[src/rtl/mem_port_arbiter_pkg.sv]
// mem_port_arbiter_pkg: shared encodings and helpers for the fetch/data memory arbiter.
package mem_port_arbiter_pkg;

    typedef enum logic [1:0] {
        ST_IDLE = 2'd0,
        ST_ADDR = 2'd1,
        ST_WAIT = 2'd2
    } state_e;

    localparam logic PORT_I = 1'b0;
    localparam logic PORT_D = 1'b1;

    localparam int MAX_BE_W = 64;
    localparam logic [MAX_BE_W-1:0] BE_ALL_ONES = '1;

    // A zero TIMEOUT still needs a one-bit counter to keep the port widths legal.
    function automatic int timer_width(input int timeout);
        return (timeout > 0) ? $clog2(timeout + 1) : 1;
    endfunction

endpackage

[src/rtl/mem_timeout_ctr.sv]
// mem_timeout_ctr: saturating response-wait timer; expired_o flags TIMEOUT cycles elapsed.
module mem_timeout_ctr
    import mem_port_arbiter_pkg::*;
#(
    parameter int TIMEOUT = 255
) (
    input  logic clk,
    input  logic reset,
    input  logic clear_i,
    input  logic en_i,
    output logic expired_o
);

    localparam int TW = timer_width(TIMEOUT);
    localparam logic [TW-1:0] LIMIT = TW'(TIMEOUT);

    logic [TW-1:0] cnt_q, cnt_d;

    always_comb cnt_d = clear_i ? '0 : (en_i && cnt_q != LIMIT) ? cnt_q + 1'b1 : cnt_q;

    always_ff @(posedge clk or posedge reset) begin
        if (reset) cnt_q <= '0;
        else cnt_q <= cnt_d;
    end

    assign expired_o = (TIMEOUT != 0) && (cnt_q == LIMIT);

endmodule

[src/rtl/mem_port_arbiter.sv]
// mem_port_arbiter: serialises fetch and data requests onto one single-ported memory,
// alternating on contention and completing stuck accesses through a timeout.
module mem_port_arbiter
    import mem_port_arbiter_pkg::*;
#(
    parameter int ADDR_W  = 32,
    parameter int DATA_W  = 32,
    parameter int TIMEOUT = 255
) (
    input  logic                clk,
    input  logic                reset,
    input  logic                i_req,
    input  logic [ADDR_W-1:0]   i_addr,
    output logic                i_rvalid,
    output logic [DATA_W-1:0]   i_rdata,
    output logic                i_stall,
    input  logic                d_req,
    input  logic                d_we,
    input  logic [ADDR_W-1:0]   d_addr,
    input  logic [DATA_W-1:0]   d_wdata,
    input  logic [DATA_W/8-1:0] d_be,
    output logic                d_rvalid,
    output logic [DATA_W-1:0]   d_rdata,
    output logic                d_stall,
    output logic                mem_req,
    output logic                mem_we,
    output logic [ADDR_W-1:0]   mem_addr,
    output logic [DATA_W-1:0]   mem_wdata,
    output logic [DATA_W/8-1:0] mem_be,
    input  logic                mem_gnt,
    input  logic                mem_rvalid,
    input  logic [DATA_W-1:0]   mem_rdata,
    output logic                bus_err
);

    localparam int BE_W = DATA_W / 8;

    state_e            state_q, state_d;
    logic              sel_q, sel_d, last_q, last_d;
    logic [ADDR_W-1:0] addr_q, addr_d;
    logic              we_q, we_d;
    logic [DATA_W-1:0] wdata_q, wdata_d;
    logic [BE_W-1:0]   be_q, be_d;
    logic              i_rvalid_q, i_rvalid_d, d_rvalid_q, d_rvalid_d;
    logic [DATA_W-1:0] i_rdata_q, i_rdata_d, d_rdata_q, d_rdata_d;
    logic              err_q, err_d;
    logic              i_pend, d_pend, pick, tmr_clr, expired;
    logic [DATA_W-1:0] resp;

    // A request still high during its own completion pulse is not a new request yet.
    assign i_pend = i_req & ~i_rvalid_q;
    assign d_pend = d_req & ~d_rvalid_q;

    mem_timeout_ctr #(.TIMEOUT(TIMEOUT)) u_tmr (
        .clk       (clk),
        .reset     (reset),
        .clear_i   (tmr_clr),
        .en_i      (state_q == ST_WAIT),
        .expired_o (expired)
    );

    always_comb begin
        state_d    = state_q;
        sel_d      = sel_q;
        last_d     = last_q;
        addr_d     = addr_q;
        we_d       = we_q;
        wdata_d    = wdata_q;
        be_d       = be_q;
        i_rvalid_d = 1'b0;
        d_rvalid_d = 1'b0;
        i_rdata_d  = i_rdata_q;
        d_rdata_d  = d_rdata_q;
        err_d      = err_q;
        tmr_clr    = 1'b0;
        resp       = mem_rvalid ? mem_rdata : '0;
        pick       = (i_pend && d_pend) ? ~last_q : d_pend;
        case (state_q)
            ST_IDLE: if (i_pend || d_pend) begin
                state_d = ST_ADDR;
                sel_d   = pick;
                addr_d  = (pick == PORT_D) ? d_addr : i_addr;
                we_d    = (pick == PORT_D) & d_we;
                wdata_d = (pick == PORT_D) ? d_wdata : '0;
                be_d    = (pick == PORT_D) ? d_be : BE_ALL_ONES[BE_W-1:0];
            end
            ST_ADDR: if (mem_gnt) begin
                state_d = ST_WAIT;
                tmr_clr = 1'b1;
                last_d  = sel_q;
            end
            ST_WAIT: if (mem_rvalid || expired) begin
                state_d    = ST_IDLE;
                i_rvalid_d = (sel_q == PORT_I);
                d_rvalid_d = (sel_q == PORT_D);
                i_rdata_d  = (sel_q == PORT_I) ? resp : i_rdata_q;
                d_rdata_d  = (sel_q == PORT_D) ? resp : d_rdata_q;
                err_d      = err_q | ~mem_rvalid;
            end
            default: state_d = ST_IDLE;
        endcase
    end

    always_ff @(posedge clk or posedge reset) begin
        if (reset) begin
            state_q    <= ST_IDLE;
            sel_q      <= PORT_I;
            last_q     <= PORT_I;
            addr_q     <= '0;
            we_q       <= 1'b0;
            wdata_q    <= '0;
            be_q       <= '0;
            i_rvalid_q <= 1'b0;
            d_rvalid_q <= 1'b0;
            i_rdata_q  <= '0;
            d_rdata_q  <= '0;
            err_q      <= 1'b0;
        end else begin
            state_q    <= state_d;
            sel_q      <= sel_d;
            last_q     <= last_d;
            addr_q     <= addr_d;
            we_q       <= we_d;
            wdata_q    <= wdata_d;
            be_q       <= be_d;
            i_rvalid_q <= i_rvalid_d;
            d_rvalid_q <= d_rvalid_d;
            i_rdata_q  <= i_rdata_d;
            d_rdata_q  <= d_rdata_d;
            err_q      <= err_d;
        end
    end

    assign mem_req   = (state_q == ST_ADDR);
    assign mem_we    = we_q;
    assign mem_addr  = addr_q;
    assign mem_wdata = wdata_q;
    assign mem_be    = be_q;
    assign i_rvalid  = i_rvalid_q;
    assign d_rvalid  = d_rvalid_q;
    assign i_rdata   = i_rdata_q;
    assign d_rdata   = d_rdata_q;
    assign bus_err   = err_q;
    // Stalls release during reset so the pipeline never sees a stall without a live transaction.
    assign i_stall   = i_req & ~i_rvalid_q & ~reset;
    assign d_stall   = d_req & ~d_rvalid_q & ~reset;

endmodule

[config.mk]
export PLATFORM = asap7
export DESIGN_NAME = mem_port_arbiter
export DESIGN_NICKNAME = d
export VERILOG_FILES = /design/src/rtl/mem_port_arbiter_pkg.sv /design/src/rtl/mem_timeout_ctr.sv /design/src/rtl/mem_port_arbiter.sv
export SDC_FILE = /design/constraint.sdc
export NUM_CORES = 1
export LEC_CHECK = 0
export BUFFER_PORTS_ARGS = -buffer_cell BUFx2_ASAP7_75t_R
export CAP_MARGIN = 15
export CORE_MARGIN = 1
export CORE_UTILIZATION = 52
export CORNER = BC
export DETAILED_ROUTE_END_ITERATION = 16
export PLACE_DENSITY = 0.84
export SYNTH_ARGS = -nofsm -noshare
export SYNTH_HDL_FRONTEND = slang
export SYNTH_SLANG_ARGS = --single-unit
export TNS_END_PERCENT = 5
[constraint.sdc]
# times in ps, capacitances in fF
create_clock -name clk -period 521 [get_ports clk]
set_input_delay 26.05 -clock clk [delete_from_list [all_inputs] [get_ports clk]]
set_output_delay 26.05 -clock clk [all_outputs]
set_load 2 [all_outputs]
[asap7_excerpts/config.mk]
# Excerpt of asap7/config.mk
# The design's config.mk overrides what is set with ?=.
export DONT_USE_CELLS          = *x1p*_ASAP7* *xp*_ASAP7*
export DONT_USE_CELLS          += SDF* ICG*
export IO_PLACER_H             ?= M4
export IO_PLACER_V             ?= M5
export MIN_ROUTING_LAYER       ?= M2
export MIN_CLK_ROUTING_LAYER   ?= M4
export MAX_ROUTING_LAYER       ?= M7
[asap7_excerpts/tech.lef]
# Excerpt of asap7/lef/asap7_tech_1x_201209.lef
LAYER M1
  TYPE ROUTING ;
  DIRECTION VERTICAL ;
  PITCH 0.036 ;
  WIDTH 0.018 ;
END M1
LAYER M2
  TYPE ROUTING ;
  DIRECTION HORIZONTAL ;
  WIDTH 0.018 ;
  PITCH 0.045 0.036 ;
END M2
LAYER M3
  TYPE ROUTING ;
  DIRECTION VERTICAL ;
  PITCH 0.036 ;
  WIDTH 0.018 ;
END M3
LAYER M4
  TYPE ROUTING ;
  DIRECTION HORIZONTAL ;
  PITCH 0.048 ;
  WIDTH 0.024 ;
END M4
LAYER M5
  TYPE ROUTING ;
  DIRECTION VERTICAL ;
  PITCH 0.048 ;
  WIDTH 0.024 ;
END M5
LAYER M6
  TYPE ROUTING ;
  DIRECTION HORIZONTAL ;
  PITCH 0.064 ;
  WIDTH 0.032 ;
END M6
LAYER M7
  TYPE ROUTING ;
  DIRECTION VERTICAL ;
  PITCH 0.064 ;
  WIDTH 0.032 ;
  TYPE ROUTING ;
  DIRECTION VERTICAL ;
END M7
# Excerpt of asap7/lef/asap7sc7p5t_28_R_1x_220121a.lef
SITE asap7sc7p5t
  CLASS CORE ;
  SIZE 0.054 BY 0.270 ;
END asap7sc7p5t
[asap7_excerpts/setRC.tcl]
# Excerpt of asap7/setRC.tcl
# Resistance in kohm and capacitance in fF, per um of wire. Final timing uses extracted values instead.
set_layer_rc -layer M2 -resistance 4.62311E-02 -capacitance 1.84542E-01
set_layer_rc -layer M3 -resistance 3.63251E-02 -capacitance 1.53955E-01
set_layer_rc -layer M4 -resistance 2.03083E-02 -capacitance 1.89434E-01
set_layer_rc -layer M5 -resistance 1.93005E-02 -capacitance 1.71593E-01
set_layer_rc -layer M6 -resistance 1.18619E-02 -capacitance 1.76146E-01
set_layer_rc -layer M7 -resistance 1.25311E-02 -capacitance 1.47030E-01
set_wire_rc -signal -resistance 3.23151E-02 -capacitance 1.73323E-01
set_wire_rc -clock -resistance 5.13971E-02 -capacitance 1.44549E-01
[asap7_excerpts/cells.lib]
/* Excerpt of the cell library that the flow read, with its values unchanged. It holds, for a
   selection of cell families, the type with the most total area after synthesis of the first run.
   It also covers part of the worst setup path after synthesis of the first run. Delay tables are
   given for some arcs of that path. The other tables are samples, cut to their first index points.
   Units and nominal conditions, the same in each file, are given once. Other cells, attributes and
   tables are omitted. */
/* asap7/lib/NLDM/asap7sc7p5t_AO_RVT_FF_nldm_211120.lib.gz */
library (asap7sc7p5t_AO_RVT_FF_nldm_211120) {
  delay_model : table_lookup;
  capacitive_load_unit (1,ff);
  leakage_power_unit : "1pW";
  time_unit : "1ps";
  voltage_unit : "1V";
  nom_temperature : 0;
  nom_voltage : 0.77;
  operating_conditions (PVT_0P77V_0C) {
    process : 1;
    temperature : 0;
    voltage : 0.77;
  }
  power_lut_template (power_template_7x7_x1) {
    variable_1 : input_transition_time;
    variable_2 : total_output_net_capacitance;
  }
  cell (AO221x2_ASAP7_75t_R) {
    area : 0.16038;
    leakage_power () {
      value : 116.013;
    }
    pin (Y) {
      direction : output;
      function : "(A1 * A2) + (B1 * B2) + (C)";
      max_capacitance : 92.16;
      internal_power () {
        related_pin : "C";
        when : "(!A1 * !A2 * !B1 * !B2)";
        rise_power (power_template_7x7_x1) {
          index_1 ("5, 10");
          index_2 ("1.44, 2.88, 5.76");
          values ( \
            "0.216388, 0.224649, 0.234957", \
            "0.211986, 0.219476, 0.229851" \
          );
        }
      }
    }
    pin (A1) {
      direction : input;
      capacitance : 0.523944;
      rise_capacitance : 0.516695;
      fall_capacitance : 0.523944;
    }
    pin (A2) {
      direction : input;
      capacitance : 0.489429;
      rise_capacitance : 0.487333;
      fall_capacitance : 0.489429;
    }
    pin (B1) {
      direction : input;
      capacitance : 0.570629;
      rise_capacitance : 0.570541;
      fall_capacitance : 0.570629;
    }
    pin (B2) {
      direction : input;
      capacitance : 0.537131;
      rise_capacitance : 0.537131;
      fall_capacitance : 0.532441;
    }
    pin (C) {
      direction : input;
      capacitance : 0.533998;
      rise_capacitance : 0.526702;
      fall_capacitance : 0.533998;
    }
  }
}
/* asap7/lib/NLDM/asap7sc7p5t_INVBUF_RVT_FF_nldm_220122.lib.gz */
library (asap7sc7p5t_INVBUF_RVT_FF_nldm_211120) {
  lu_table_template (delay_template_7x7_x1) {
    variable_1 : input_net_transition;
    variable_2 : total_output_net_capacitance;
  }
  cell (INVx1_ASAP7_75t_R) {
    area : 0.04374;
    leakage_power () {
      value : 32.6162;
    }
    pin (Y) {
      direction : output;
      function : "!A";
      max_capacitance : 46.08;
      timing () {
        related_pin : "A";
        timing_sense : negative_unate;
        timing_type : combinational;
        cell_fall (delay_template_7x7_x1) {
          index_1 ("5, 10, 20, 40, 80, 160, 320");
          index_2 ("0.72, 1.44, 2.88, 5.76, 11.52, 23.04, 46.08");
          values ( \
            "4.69356, 6.37879, 9.72935, 16.3992, 29.7051, 56.2699, 109.458", \
            "5.91043, 7.93671, 11.3697, 17.9746, 31.2557, 57.8164, 110.967", \
            "7.4414, 10.1602, 14.3589, 21.2492, 34.4354, 61.0358, 114.182", \
            "9.35102, 13.0167, 18.6943, 27.2499, 40.9069, 67.4718, 120.526", \
            "11.6061, 16.525, 24.021, 35.6269, 53.035, 80.1167, 133.667", \
            "14.0438, 20.6049, 30.6629, 45.8437, 69.4384, 104.651, 159.314", \
            "15.9662, 24.7547, 38.2493, 58.9832, 90.5531, 137.12, 207.424" \
          );
        }
      }
    }
    pin (A) {
      direction : input;
      capacitance : 0.683716;
      rise_capacitance : 0.683678;
      fall_capacitance : 0.683716;
    }
  }
}
/* asap7/lib/NLDM/asap7sc7p5t_OA_RVT_FF_nldm_211120.lib.gz */
library (asap7sc7p5t_OA_RVT_FF_nldm_211120) {
  cell (OA22x2_ASAP7_75t_R) {
    area : 0.1458;
    leakage_power () {
      value : 128.565;
    }
    pin (Y) {
      direction : output;
      function : "(A1 * B1) + (A1 * B2) + (A2 * B1) + (A2 * B2)";
      max_capacitance : 92.16;
    }
    pin (A1) {
      direction : input;
      capacitance : 0.610814;
      rise_capacitance : 0.603169;
      fall_capacitance : 0.610814;
    }
    pin (A2) {
      direction : input;
      capacitance : 0.649591;
      rise_capacitance : 0.649288;
      fall_capacitance : 0.649591;
    }
    pin (B1) {
      direction : input;
      capacitance : 0.563203;
      rise_capacitance : 0.563203;
      fall_capacitance : 0.562858;
    }
    pin (B2) {
      direction : input;
      capacitance : 0.618206;
      rise_capacitance : 0.618206;
      fall_capacitance : 0.611621;
    }
  }
}
/* asap7/lib/NLDM/asap7sc7p5t_SIMPLE_RVT_FF_nldm_211120.lib.gz */
library (asap7sc7p5t_SIMPLE_RVT_FF_nldm_250407) {
  lu_table_template (delay_template_7x7) {
    variable_1 : input_net_transition;
    variable_2 : total_output_net_capacitance;
  }
  cell (AND2x2_ASAP7_75t_R) {
    area : 0.08748;
    cell_leakage_power : 91.3895;
    leakage_power () {
      value : 91.3895;
    }
    pin (Y) {
      direction : output;
      function : "(A * B)";
      max_capacitance : 92.16;
      timing () {
        related_pin : "A";
        timing_sense : positive_unate;
        timing_type : combinational;
        cell_fall (delay_template_7x7) {
          index_1 ("5, 10, 20, 40, 80, 160, 320");
          index_2 ("1.44, 2.88, 5.76, 11.52, 23.04, 46.08, 92.16");
          values ( \
            "14.7889, 17.0451, 20.8803, 27.86, 41.3652, 68.1907, 121.715", \
            "16.4898, 18.7461, 22.5859, 29.5735, 43.0813, 69.8785, 123.438", \
            "19.8157, 22.0731, 25.917, 32.9184, 46.4411, 73.2667, 126.787", \
            "25.0816, 27.4386, 31.3662, 38.4146, 51.9648, 78.7589, 132.277", \
            "32.54, 35.0937, 39.1746, 46.3279, 59.9448, 86.7175, 140.217", \
            "43.3031, 46.1448, 50.5439, 57.8752, 71.442, 98.2539, 151.8", \
            "59.4116, 62.6412, 67.507, 75.2738, 89.032, 115.719, 169.205" \
          );
        }
      }
    }
    pin (A) {
      direction : input;
      capacitance : 0.565527;
      rise_capacitance : 0.565527;
      fall_capacitance : 0.554236;
    }
    pin (B) {
      direction : input;
      capacitance : 0.577011;
      rise_capacitance : 0.576139;
      fall_capacitance : 0.577011;
    }
  }
}
/* asap7/lib/NLDM/asap7sc7p5t_SEQ_RVT_FF_nldm_220123.lib */
library (asap7sc7p5t_SEQ_RVT_FF_nldm_220123) {
  power_lut_template (passive_power_template_7x1) {
    variable_1 : input_transition_time;
  }
  cell (DFFASRHQNx1_ASAP7_75t_R) {
    area : 0.37908;
    leakage_power () {
      value : 190.671;
    }
    pin (QN) {
      direction : output;
      function : "IQN";
      max_capacitance : 46.08;
    }
    pin (CLK) {
      direction : input;
      capacitance : 0.503152;
      rise_capacitance : 0.503152;
      fall_capacitance : 0.502958;
      internal_power () {
        when : "(!D * !RESETN * !SETN * !QN)";
        rise_power (passive_power_template_7x1) {
          index_1 ("5, 10, 20");
          values ( \
            "0.3345, 0.32966, 0.324972" \
          );
        }
      }
    }
    pin (D) {
      direction : input;
      capacitance : 0.623429;
      rise_capacitance : 0.623429;
      fall_capacitance : 0.620511;
    }
    pin (RESETN) {
      direction : input;
      capacitance : 0.802909;
      rise_capacitance : 0.802909;
      fall_capacitance : 0.800303;
    }
    pin (SETN) {
      direction : input;
      capacitance : 1.16446;
      rise_capacitance : 1.16211;
      fall_capacitance : 1.16446;
    }
    ff (IQN,IQNN) {
      clear : "!SETN";
      clocked_on : "CLK";
      next_state : "!D";
      preset : "!RESETN";
    }
  }
}
; Word-level counts from Yosys, hierarchy flattened
; Cells that the tools add are included.
[totals]
regBits = 148
latchBits = 0
mem_bits_rw = 0
mem_bits_ro = 0
inputBits = 139
output_inout_bits = 139
wordCells = 62
n_memories = 0
[classes]
add_sub_neg = 1
multipliers = 0
n_div = 0
n_lt_le_gt_ge = 0
eq_ne = 7
shift = 0
muxes = 17
bitwise_logic = 12
reduce_logical = 12
[op_table]
columns = cell, n
row1 = $mux 32, 3
row2 = $mux 8, 2
row3 = $reduce_and 3->1, 3
row4 = $add 8x1->8 const B, 1
row5 = $eq 8x8->1 const B, 1
row6 = $ne 8x8->1 const B, 1
row7 = $mux 1, 7
row8 = $mux 2, 3
row9 = $not 1->1, 6
row10 = $pmux 2 s3, 1
row11 = $reduce_and 2->1, 3
row12 = $and 1x1->1, 5
row13 = $mux 4, 1
row14 = $ne 2x2->1 const B, 2
row15 = $eq 2x1->1 const B, 1
row16 = $eq 2x2->1 const B, 1
row17 = $logic_and 1x1->1, 2
row18 = $logic_not 2->1, 1
row19 = $logic_or 1x1->1, 2
row20 = $ne 2x1->1 const B, 1
row21 = $reduce_bool 2->1, 1
row22 = $or 1x1->1, 1

; Logic depth before layout (Yosys ltp)
; Gate-level depths: netlist of the first run.
[depth]
word_depth = 5
depth_mapped = 6
depth_no_buf = 4

; Modules after synthesis
; From an unflattened synthesis of the first run, not the netlist that was laid out.
[unflattened]
hier_cells = 685
area_unflattened_um2 = 102.556
[modules_own_cells]
columns = module, instances, cells_each, area_each_um2
row1 = mem_port_arbiter, 1, 643, 96.170
row2 = mem_timeout_ctr, 1, 42, 6.386

; Worst setup path after synthesis of the first run
; Ideal clock, no wire load.
[synth_path]
path_kind = input-to-output
start = input port reset
end = output port d_stall
t_arrival_ps = 391.1
required_time_ps = 495.0
setup_slack_ps = 103.8
stages = 2
path_cell_list = INVx1 > AND2x2
[synth_between]
elab_chain_cells = 2
[synth_rtl]
columns = element, line_no
row1 = from (decl), mem_port_arbiter.sv:11  ; input logic reset,
row2 = $not 1->1, mem_port_arbiter.sv:146  ; assign d_stall = d_req & ~d_rvalid_q & ~reset;
row3 = $and 1x1->1, mem_port_arbiter.sv:146
row4 = to (decl), mem_port_arbiter.sv:24  ; output logic d_stall,
; Every way passes these cells.

; Final worst setup path of the first run
[layout_path]
start = register state_q[0]
end = register addr_q[15] (netlist: mem_addr[15])
[layout_between]
elab_chain_cells = 2
[layout_rtl]
columns = element, line_no
row1 = from (decl), mem_port_arbiter.sv:38  ; state_e state_q, state_d;
row2 = from (signal assigned), mem_port_arbiter.sv:119  ; state_q <= state_d;
row3 = $logic_not 2->1, mem_port_arbiter.sv:78  ; case (state_q)
row4 = $reduce_and 2->1 (no source line), -
row5 = to (signal assigned), mem_port_arbiter.sv:122  ; addr_q <= addr_d;
row6 = to (decl), mem_port_arbiter.sv:40  ; logic [ADDR_W-1:0] addr_q, addr_d;
; Every way passes these cells.
; A chain may end at the register's enable or synchronous reset.

; Use of the excerpt's cells after synthesis of the first run
[synth_cells_by_type]
columns = cell_type, n, area_um2
row1 = DFFASRHQNx1, 148, 56.104
row2 = AO221x2, 64, 10.264
row3 = AND2x2, 105, 9.185
row4 = INVx1, 147, 6.430
row5 = OA22x2, 32, 4.666
row6 = types not in the excerpt (21), 168, 16.767
row7 = all cells, 664, 103.416

; Worst setup path after synthesis of the first run, arc by arc
; Ideal clock, no wire load.
[synth_launch]
path_kind = input-to-output
input_arrival_ps = 26.0
[synth_path_arcs]
columns = cell_type, arc, edges, input_transition_ps, fanout, output_load_fF, cell_delay_ps
row1 = INVx1, A to Y, rise to fall, 0.0, 150, 119.55, 277.7
row2 = AND2x2, A to Y, fall to fall, 583.2, 1, 2.00, 87.4
[synth_capture]
t_arrival_ps = 391.1
required_time_ps = 495.0
setup_slack_ps = 103.8

==> qor.txt, run 1 <==
Post-DP HPWL: 1.79 mm
Most frequent cells in the layout: BUFx2, DFFASRHQNx1, TIEHIx1
I/O pin count: 278
Max-slew headroom: 33.6%
GP Congestion: 0.571
First-pass GRT wire length: 4.69 mm
Final setup violation count: 0
Fillers: 750
Synthesized cell area: 103 um^2
ANT cells: 0
# port buffers: 277
Insertion delay to the later sink of the worst-skew pair: 62 ps
Net Sw Frac: 34.4%
CTS root buf: BUFx4
CTS resizes: 0
Share of cells above drive strength 1: 57.9%
Clk pwr share: 19.5%
WP data required: 568 ps
DR DRC count: 0
Final cell count without fillers: 1,424
Multi-input logic area: 37.4 um^2
Total routed wirelength: 3.06 mm
H-tree Lvls: 4
Leak: 81.2 nW
Worst slew pin tran: 212 ps
Total core area: 193 um^2
Tcrit/Tclk final: 57.3%
Seq/Total Area, Yosys: 54.3%
Clk buf depth: 2
Syn Inst Count: 664
Most common cell after layout, fill and taps aside: BUFx2
Pwr dens: 14,000 nW/um^2
Die width: 16.1 um
Vias: 9,562
Clock tree sinks: 148
Largest net degree at the start of global routing: 65
Kind of critical path: flop to flop
Final hold vios: 0
Number of synthesized register bits: 148
Cts bufs inserted: 17
Max-cap violations: 0
CTS tree: built
RSZ-0062 raised after global routing: no
Final critical-path required period: 299 ps
CP arrival: 345 ps
Crit end category: flop
Internal power: 1.41 mW
Via density: 6.71
Worst R2R Path Depth: 6
Worst Skew: 3.79 ps
Setup_tns: 0 ps
DIE AREA: 259 um^2
Placed insts: 1,155
Final hold slack: 0.438 ps
Max VDD drop: 4180 uV
Syn_area_per_cell: 0.156 um^2
Combinational power share: 49.2%
Initial drt markers: 398
Post-CTS Setup Inserts: 0
Worst Hold Class: input pin to asynchronous set/reset pin
Psw: 740 uW
Vias in the first global route: 8,928
DR WL/cell: 2.15 um
Sequential share of power: 31.3%
Layout net count: 1,448
Total congestion overflow: 0
Initial core utilization: 53.5%
Top cells by area, synth: DFFASRHQNx1, AO221x2, AND2x2, INVx1, OA22x2
Clock Pin Slew Worst Setup and Hold Paths: 14 ps
Register Area: 56.1 um^2
Setup crit start kind: flop
Final ANT Viol Nets: 0
Status: finished, final reports clean
Row cnt: 51
Hold buffer count at cts: 236
Synth area leader: DFFASRHQNx1
FMAX: 3.35 GHz
Yosys top cell area share: 54.3%
Ys Warns: 1
Netlist cell types: 26
Area Overhead vs Synth: 48.6%
Max FO, Critical Path: 47
Max-slew violations: 0
First-pass iteration count of the detailed router: 4
Die Span Y: 16.1 um
GRT Util Overall: 14.1%
[synth_stat cells (all sizes together)]
library cell and number:
AND2 106, AND3 12, AND4 1, AO21 39, AO22 33, AO221 64
AOI21 2, BUF 40, DFFASRHQN 148, INV 147, NAND2 9, NOR2 1
NOR3 1, OA21 6, OA211 2, OA22 32, OAI21 3, OR2 1
OR3 9, OR4 4, OR5 2, TIEHI 1, XNOR2 1
[area by class of cell]
cell class,count,area share [%]
flip-flops and latches,148,36.5
repair buffers,519,24.9
multi-input cells,328,24.3
tie cells,148,4.21
inverters,147,4.20
clock buffers,19,2.46
well taps,102,1.94
clock inverters,13,1.42
[power groups by stage]
| stage | Combinational [mW] | Sequential, mW | Clock (mW) |
|---|---|---|---|
| 4_1_cts | 1.03 | 0.669 | 0.418 |
| 5_1_grt | 1.09 | 0.678 | 0.432 |
| 2_1_floorplan | 0.656 | 0.678 | 0 |
| 3_3_place_gp | 0.879 | 0.676 | 0 |
| 6_report | 1.06 | 0.673 | 0.418 |
| 3_5_place_dp | 0.894 | 0.678 | 0 |
[cells by family after synthesis]
| kind of cell | count (synthesis) | synth area share (%) |
|---|---|---|
| buf+inv | 187 | 9.53 |
| compound gates | 181 | 23.3 |
| flops | 148 | 54.3 |
| simple gates | 146 | 12.7 |
| xor+xnor | 1 | 0.155 |
| other cells | 1 | 0.0423 |
[registers in the layout, summed over array words and instances (netlist names)]
| register | flops |
|---|---|
| mem_wdata | 32 |
| i_rvalid | 1 |
| state_q | 2 |
| i_rdata | 32 |
| sel_q | 1 |
| mem_addr | 32 |
| mem_be | 4 |
| mem_we | 1 |
| u_tmr.cnt_q | 8 |
| d_rdata | 32 |
| d_rvalid | 1 |
| bus_err | 1 |
| last_q | 1 |
[worst max-delay path, stage by stage (launching register included)]
cell	delay [ps]
DFFASRHQNx1	58
NAND2x1	20
AO21x1	94
BUFx3	47
AO21x1	18
OA22x2	16
BUFx2	13
[stage by stage]
| stage | setup slack, ps | area [um^2] | util, % | power, mW |
|---|---|---|---|---|
| global route | 220 | 154 | 79.5 | 2.20 |
| detailed placement | 253 | 130 | 67.5 | 1.57 |
| finish | 222 | 154 | 79.5 | 2.15 |
| CTS | 238 | 154 | 79.4 | 2.12 |
| global placement | 254 | 130 | 67.1 | 1.55 |
| floorplan | 104 | 110 | - | 1.33 |
[routing by layer]
metal | global-route usage, % | vias to the layer above | routed length, um
M1 | - | 3371 | -
M2 | 30.5 | 4962 | 915
M3 | 29.2 | 1088 | 1510
M4 | 5.47 | 141 | 508
M5 | 3.91 | 0 | 128
M6 | 0 | 0 | 0
M7 | 0 | - | 0
[path summary, 6_finish.rpt]
| check | startpoint | endpoint | slack, ps |
|---|---|---|---|
| setup / recovery | state_q[0] | mem_addr[15] | 222 |
| hold / removal | reset | d_rdata[22] | 0.4 |
| max in group asynchronous | reset | mem_wdata[25] | 409 |
| setup reg to reg | state_q[0] | mem_addr[15] | 222 |
| hold reg to reg | bus_err | bus_err | 38 |
| min in group clk | mem_gnt | u_tmr.cnt_q[7] | 2 |
Power figures use the tool's default switching activity.
==> inputs of run 2 (changes only) <==
ABC_AREA = 1   (was not set)
CORE_UTILIZATION = 48   (was 52)
PLACE_DENSITY = 0.81   (was 0.84)
clock period = 260 ps   (was 521 ps; I/O delays follow)
==> qor.txt, run 2 <==
Insertion delay to the later sink of the worst-skew pair: 62 ps (about the same)
Final Power: 5.21 mW (+140%)
Tcrit/Tclk final: 93.3% (+36 points)
GRT Util Overall: 13.5% (-0.63 points)
Clock Pin Slew Worst Setup and Hold Paths: 12 ps (-2 ps)
DR DRC count: 0 (unchanged)
Kind of critical path: flop to flop
M4 usage: 4.82% (-0.64 points)
Leak: 84.8 nW (+4.5%)
Max VDD drop: 15,100 uV (+260%)
Final setup violation count: 0 (unchanged)
Max FO, Critical Path: 25 (-47%)
Asr flop ratio synth: 100% (unchanged)
Syn_area_per_cell: 0.137 um^2 (-12%)
Post-DP HPWL: 2.00 mm (+12%)
Number of synthesized register bits: 148 (unchanged)
Synthesized cell area: 116 um^2 (+12%)
Top cells by area, synth: DFFASRHQNx1, OAI21x1, NAND2x1, INVx1, OR4x1
Vias in the first global route: 10.1k (+13%)
CTS root buf: BUFx4
R2R Path Start: state_q[1]
Most common cell after layout, fill and taps aside: BUFx2
Top_reg_cell synth: DFFASRHQNx1
Worst slew pin tran: 197 ps (-15.2 ps)
Total routed wirelength: 4.08 mm (+33%)
Worst Hold Class: input pin to flop
Hold path endpoint: d_rdata[31]
Clock tree sinks: 148 (unchanged)
WP data required: 306 ps (-262 ps)
Flop-to-flop setup slack: 17 ps (-205 ps)
CTS tree: built
Worst Skew: 4.37 ps (+0.578 ps)
Yosys top cell area share: 48.4% (-5.9 points)
CP arrival: 289 ps (-57 ps)
First-pass GRT wire length: 5.27 mm (+12%)
DR WL/cell: 2.24 um (+4.4%)
Layout net count: 1,830 (+26%)
Final ANT Viol Nets: 0 (unchanged)
Ys Warns: 1 (unchanged)
DIE AREA: 308 um^2 (+19%)
H-tree Lvls: 4 (unchanged)
Setup_tns: 0 ps (unchanged)
Area Overhead vs Synth: 55.9%
ANT cells: 0 (unchanged)
Largest net degree at the start of global routing: 72 (+11%)
FMAX: 4.12 GHz (+23%)
GP Congestion: 0.549 (-3.8%)
Pwr dens: 28,800 nW/um^2 (+110%)
Post-CTS Setup Inserts: 0 (unchanged)
Share of cells above drive strength 1: 46.4% (-12 points)
I/O pin count: 278 (unchanged)
Max-slew violations: 0 (unchanged)
Most frequent cells in the layout: BUFx2, INVx1, DFFASRHQNx1, TIEHIx1, OAI21x1
Fillers: 889 (+19%)
Clk buf depth: 2 (unchanged)
Worst Hold Depth: 6
GRT Max-Usage Layer: M3
# port buffers: 277 (unchanged)
Final core utilization: 75.8% (-3.7 points)
Row cnt: 57 (+12%)
Synth area leader: DFFASRHQNx1
RSZ-0062 raised after global routing: no
Total congestion overflow: 0 (unchanged)
Total core area: 239 um^2 (+23%)
Max-slew headroom: 38.4% (+4.8 points)
Via density: 6.52 (-2.9%)
Most common cell in the netlist: INVx1
Initial drt markers: 236 (-41%)
M3 Track Usage GR: 28.6% (-0.63 points)
Die Span Y: 17.5 um (+9.0%)
Final hold vios: 0 (unchanged)
Final critical-path required period: 243 ps (-56.0 ps)
Crit end category: flop
Cts bufs inserted: 17 (unchanged)
Min-delay src: mem_rdata[31]
Initial core utilization: 48.6% (-4.9 points)
M2 global-route usage: 28.0% (-2.6 points)
Die width: 17.5 um (+9.0%)
Synth cell count leaders: INVx1, DFFASRHQNx1, OAI21x1
Max-cap violations: 0 (unchanged)
Seq/Total Area, Yosys: 48.4% (-5.9 points)
Syn Inst Count: 847 (+28%)
Worst R2R Path Depth: 7 (+1)
Vias: 11.8k (+24%)
Status: finished, final reports clean
Setup crit start kind: flop
First-pass iteration count of the detailed router: 4 (unchanged)
R2r endpoint: mem_addr[7]
Netlist cell types: 28 (+7.7%)
run 2: cell types whose count changed in the layout (fill, tap and decap cells not counted), sizes merged, moves of 8 or more:
cell	previous run	this run
OAI22	0	33
OA22	32	0
AO221	64	0
NOR2	1	50
INV	156	225
AO22	33	0
OAI21	3	137
NAND2	9	111
AND2	106	5
AND3	12	4
OR4	4	64
BUF	538	758
OR3	9	1
AO21	39	3
run 2: final cells by class:
| class | instances | area (um^2) | area share, % |
|---|---|---|---|
| inverters | 219 | 9.68 | 5.35 |
| clock buffers | 24 | 4.72 | 2.61 |
| clock inverters | 7 | 0.904 | 0.500 |
| tie cells | 148 | 6.47 | 3.58 |
| repair buffers | 734 | 54.6 | 30.2 |
| flip-flops and latches | 148 | 56.1 | 31.0 |
| multi-input cells | 423 | 45.0 | 24.9 |
| well taps | 114 | 3.32 | 1.84 |
run 2: routing by layer:
metal / vias up / routed length [um]
M1: 4170 / -
M2: 6109 / 1040
M3: 1310 / 2090
M4: 254 / 642
M5: 4 / 297
M6: 2 / 1
M7: - / 3
run 2: cell families after synthesis:
logic type / after synthesis / share of synthesized area, %
other cells: 1 / 0.0377
simple gates: 238 / 19.2
buf+inv: 275 / 12.9
compound gates: 184 / 19.3
flops: 148 / 48.4
xor+xnor: 1 / 0.138
run 2: report_power, final:
part | switching, mW | internal (mW)
Combinational | 1.70 | 1.12
Sequential | 0.181 | 1.32
Clock | 0.370 | 0.524
Total | 2.25 | 2.96
run 2: metrics by stage:
stage	worst slack (ps)	hold WS (ps)	cell area (um^2)	instances
after floorplan	22.6	8.30	122	994
after global placement	51.6	22.0	143	1347
after detailed placement	49.5	22.1	143	1347
after CTS	32.5	-30.7	169	1656
after global routing	14.8	0.245	181	1817
final	17.4	0.943	181	1817
run 2: worst max-delay path, stage by stage, from the launching register on:
cell and delay (ps):
DFFASRHQNx1 55, NAND2x1 23, NOR2x2 30, INVx2 38, BUFx6f 33, NAND2x1 14
OAI21x1 9, BUFx2 15
run 2: worst max-delay path by stage:
stage                           from           end  slack (ps)  depth (start not counted)
after floorplan                reset       d_stall          23                          2
after global placement    state_q[1]  mem_addr[10]          52                          6
after detailed placement  state_q[1]   mem_addr[2]          49                          6
after CTS                 state_q[1]   mem_addr[2]          32                          7
after global routing        i_rvalid   mem_addr[7]          15                          8
final                     state_q[1]   mem_addr[7]          17                          7
run 2: repair_timing:
item,4_1_cts,5_1_grt
endpoints found under the hold margin,171,102
hold buffers,278,161
resized for setup,0,0
==> inputs of run 3 (changes only) <==
CORE_UTILIZATION = 53   (was 48)
PLACE_DENSITY = 0.84   (was 0.81)
clock period = 250 ps   (was 260 ps; I/O delays follow)
==> qor.txt, run 3 (synthesis results as in run 2) <==
Status: finished, final reports clean
Fillers: 749 (-16%)
Tcrit/Tclk final: 97.4% (+4.1 points)
Setup_tns: 0 ps (unchanged)
Total core area: 215 um^2 (-9.9%)
DR WL M4: 658 um (+2.5%)
Area Overhead vs Synth: 56.1% (about the same)
DR DRC count: 0 (unchanged)
Via density: 6.73 (+3.2%)
R2R Path Start: i_rvalid
RSZ-0062 raised after global routing: no
Max-cap violations: 0 (unchanged)
Hold path endpoint: mem_addr[4]
Crit end category: flop
Most common cell after layout, fill and taps aside: BUFx2
Initial drt markers: 277 (+17%)
Vias in the first global route: 10.3k (+1.8%)
Cts bufs inserted: 17 (unchanged)
Layout net count: 1,841 (+0.60%)
Max VDD drop: 14,000 uV (-7.1%)
Final setup violation count: 0 (unchanged)
Wire length on M3: 2.21 mm (+5.8%)
Share of cells above drive strength 1: 46.8% (+0.38 points)
Leak: 85.1 nW (+0.37%)
Min-delay src: i_addr[4]
DR WL/cell: 2.38 um (+6.2%)
Worst Skew: 3.87 ps (-0.499 ps)
Total routed wirelength: 4.34 mm (+6.6%)
CTS resizes: 0 (unchanged)
R2r endpoint: mem_addr[13]
Insertion delay to the later sink of the worst-skew pair: 63 ps (about the same)
CTS root buf: BUFx4
Pwr dens: 30,100 nW/um^2 (+4.4%)
Worst slew pin tran: 199 ps (+2.10 ps)
Worst Hold Class: input pin to flop
Die Span Y: 16.8 um (-4.3%)
Final cell count without fillers: 1,823 (+0.33%)
GP Congestion: 0.554 (+0.89%)
Final ANT Viol Nets: 0 (unchanged)
Clock Pin Slew Worst Setup and Hold Paths: 14 ps (+2 ps)
DIE AREA: 282 um^2 (-8.4%)
# port buffers: 277 (unchanged)
Max-slew headroom: 37.7% (-0.65 points)
Die width: 16.8 um (-4.3%)
Max FO, Critical Path: 67 (+170%)
CP arrival: 293 ps (+4 ps)
Total congestion overflow: 0 (unchanged)
Post-DP HPWL: 2.00 mm (-0.11%)
Kind of critical path: flop to flop
ANT cells: 0 (unchanged)
Max-slew violations: 0 (unchanged)
FMAX: 4.11 GHz (-0.40%)
Hold buffer count at cts: 278 (unchanged)
Largest net degree at the start of global routing: 87 (+21%)
Final hold vios: 0 (unchanged)
Initial core utilization: 54.0% (+5.3 points)
Most frequent cells in the layout: BUFx2, INVx1, DFFASRHQNx1, TIEHIx1, OAI21x1
Row cnt: 54 (-5.3%)
Setup crit start kind: flop
CTS tree: built
Worst Hold Depth: 6 (unchanged)
First-pass iteration count of the detailed router: 5 (+1)
GRT Util Overall: 15.6% (+2.1 points)
Wl on M2: 1.09 mm (+4.6%)
Placed insts: 1,345 (-0.15%)
First-pass GRT wire length: 5.54 mm (+5.0%)
H-tree Lvls: 4 (unchanged)
Flop-to-flop setup slack: 6 ps (-11 ps)
Final critical-path required period: 244 ps (+0.976 ps)
Clk buf depth: 2 (unchanged)
WP data required: 299 ps (-7 ps)
Vias: 12.3k (+3.6%)
I/O pin count: 278 (unchanged)
Post-CTS Setup Inserts: 0 (unchanged)
Worst R2R Path Depth: 8 (+1)
Clock tree sinks: 148 (unchanged)
run 3: cell count changes in the layout (fill, tap and decap cells not counted), sizes merged:
cell,before,now
BUF,758,765
INV,225,230
run 3: where the power goes:
group / switching [mW] / leakage (nW) / internal, mW
registers: 0.199 / 16.6 / 1.37
logic: 1.80 / 63.8 / 1.17
clock network: 0.408 / 4.75 / 0.490
total: 2.41 / 85.1 / 3.04
run 3: metal layers:
metal  up-vias  share of wire, %  global-route usage [%]
M1        4193                 -                       -
M3        1482                51                    32.9
M6           6             0.092                       0
M4         305                15                    5.77
M2        6272                25                    30.9
M5          14               8.5                    6.78
M7           -              0.21                       0
run 3: final cells by class:
class / count / area [um^2] / area share [%]
tie: 148 / 6.47 / 3.58
multi-input combinational: 423 / 45.0 / 24.9
tap: 108 / 3.15 / 1.74
clock buffer: 20 / 4.07 / 2.25
sequential: 148 / 56.1 / 31.0
inverter: 219 / 9.68 / 5.35
timing repair buffer: 745 / 55.2 / 30.5
clock inverter: 12 / 1.33 / 0.733
run 3: how the worst max path moves through the flow:
stage                         startpoint           end  slack (ps)  cells past startpoint
after CTS                       i_rvalid  mem_addr[31]          35                      7
final                           i_rvalid  mem_addr[13]           6                      8
after floorplan                    reset       d_stall          14                      2
after global placement    u_tmr.cnt_q[5]   d_rdata[21]          48                      7
after detailed placement  u_tmr.cnt_q[5]    d_rdata[2]          46                      7
after global routing            i_rvalid  mem_addr[27]           4                      8
run 3: stage by stage:
stage / setup slack, ps / total power [mW] / hold slack (ps) / util (%) / area (um^2)
2_1_floorplan: 13.6 / 3.36 / 7.80 / - / 122
3_3_place_gp: 47.5 / 3.94 / 21.6 / 66.6 / 143
3_5_place_dp: 46.1 / 3.97 / 21.8 / 66.6 / 143
4_1_cts: 35.1 / 5.17 / -29.5 / 78.5 / 169
5_1_grt: 3.86 / 5.56 / -0.971 / 84.2 / 181
6_report: 6.40 / 5.44 / 2.29 / 84.2 / 181
run 3: worst max-delay path, cell delays in order (launching register included):
cell and delay, ps:
DFFASRHQNx1 48, AND2x2 20, NOR2x1 12, NOR2x2 15, BUFx6f 48, OAI21x1 18
BUFx2 19, OAI21x1 8, BUFx2 14
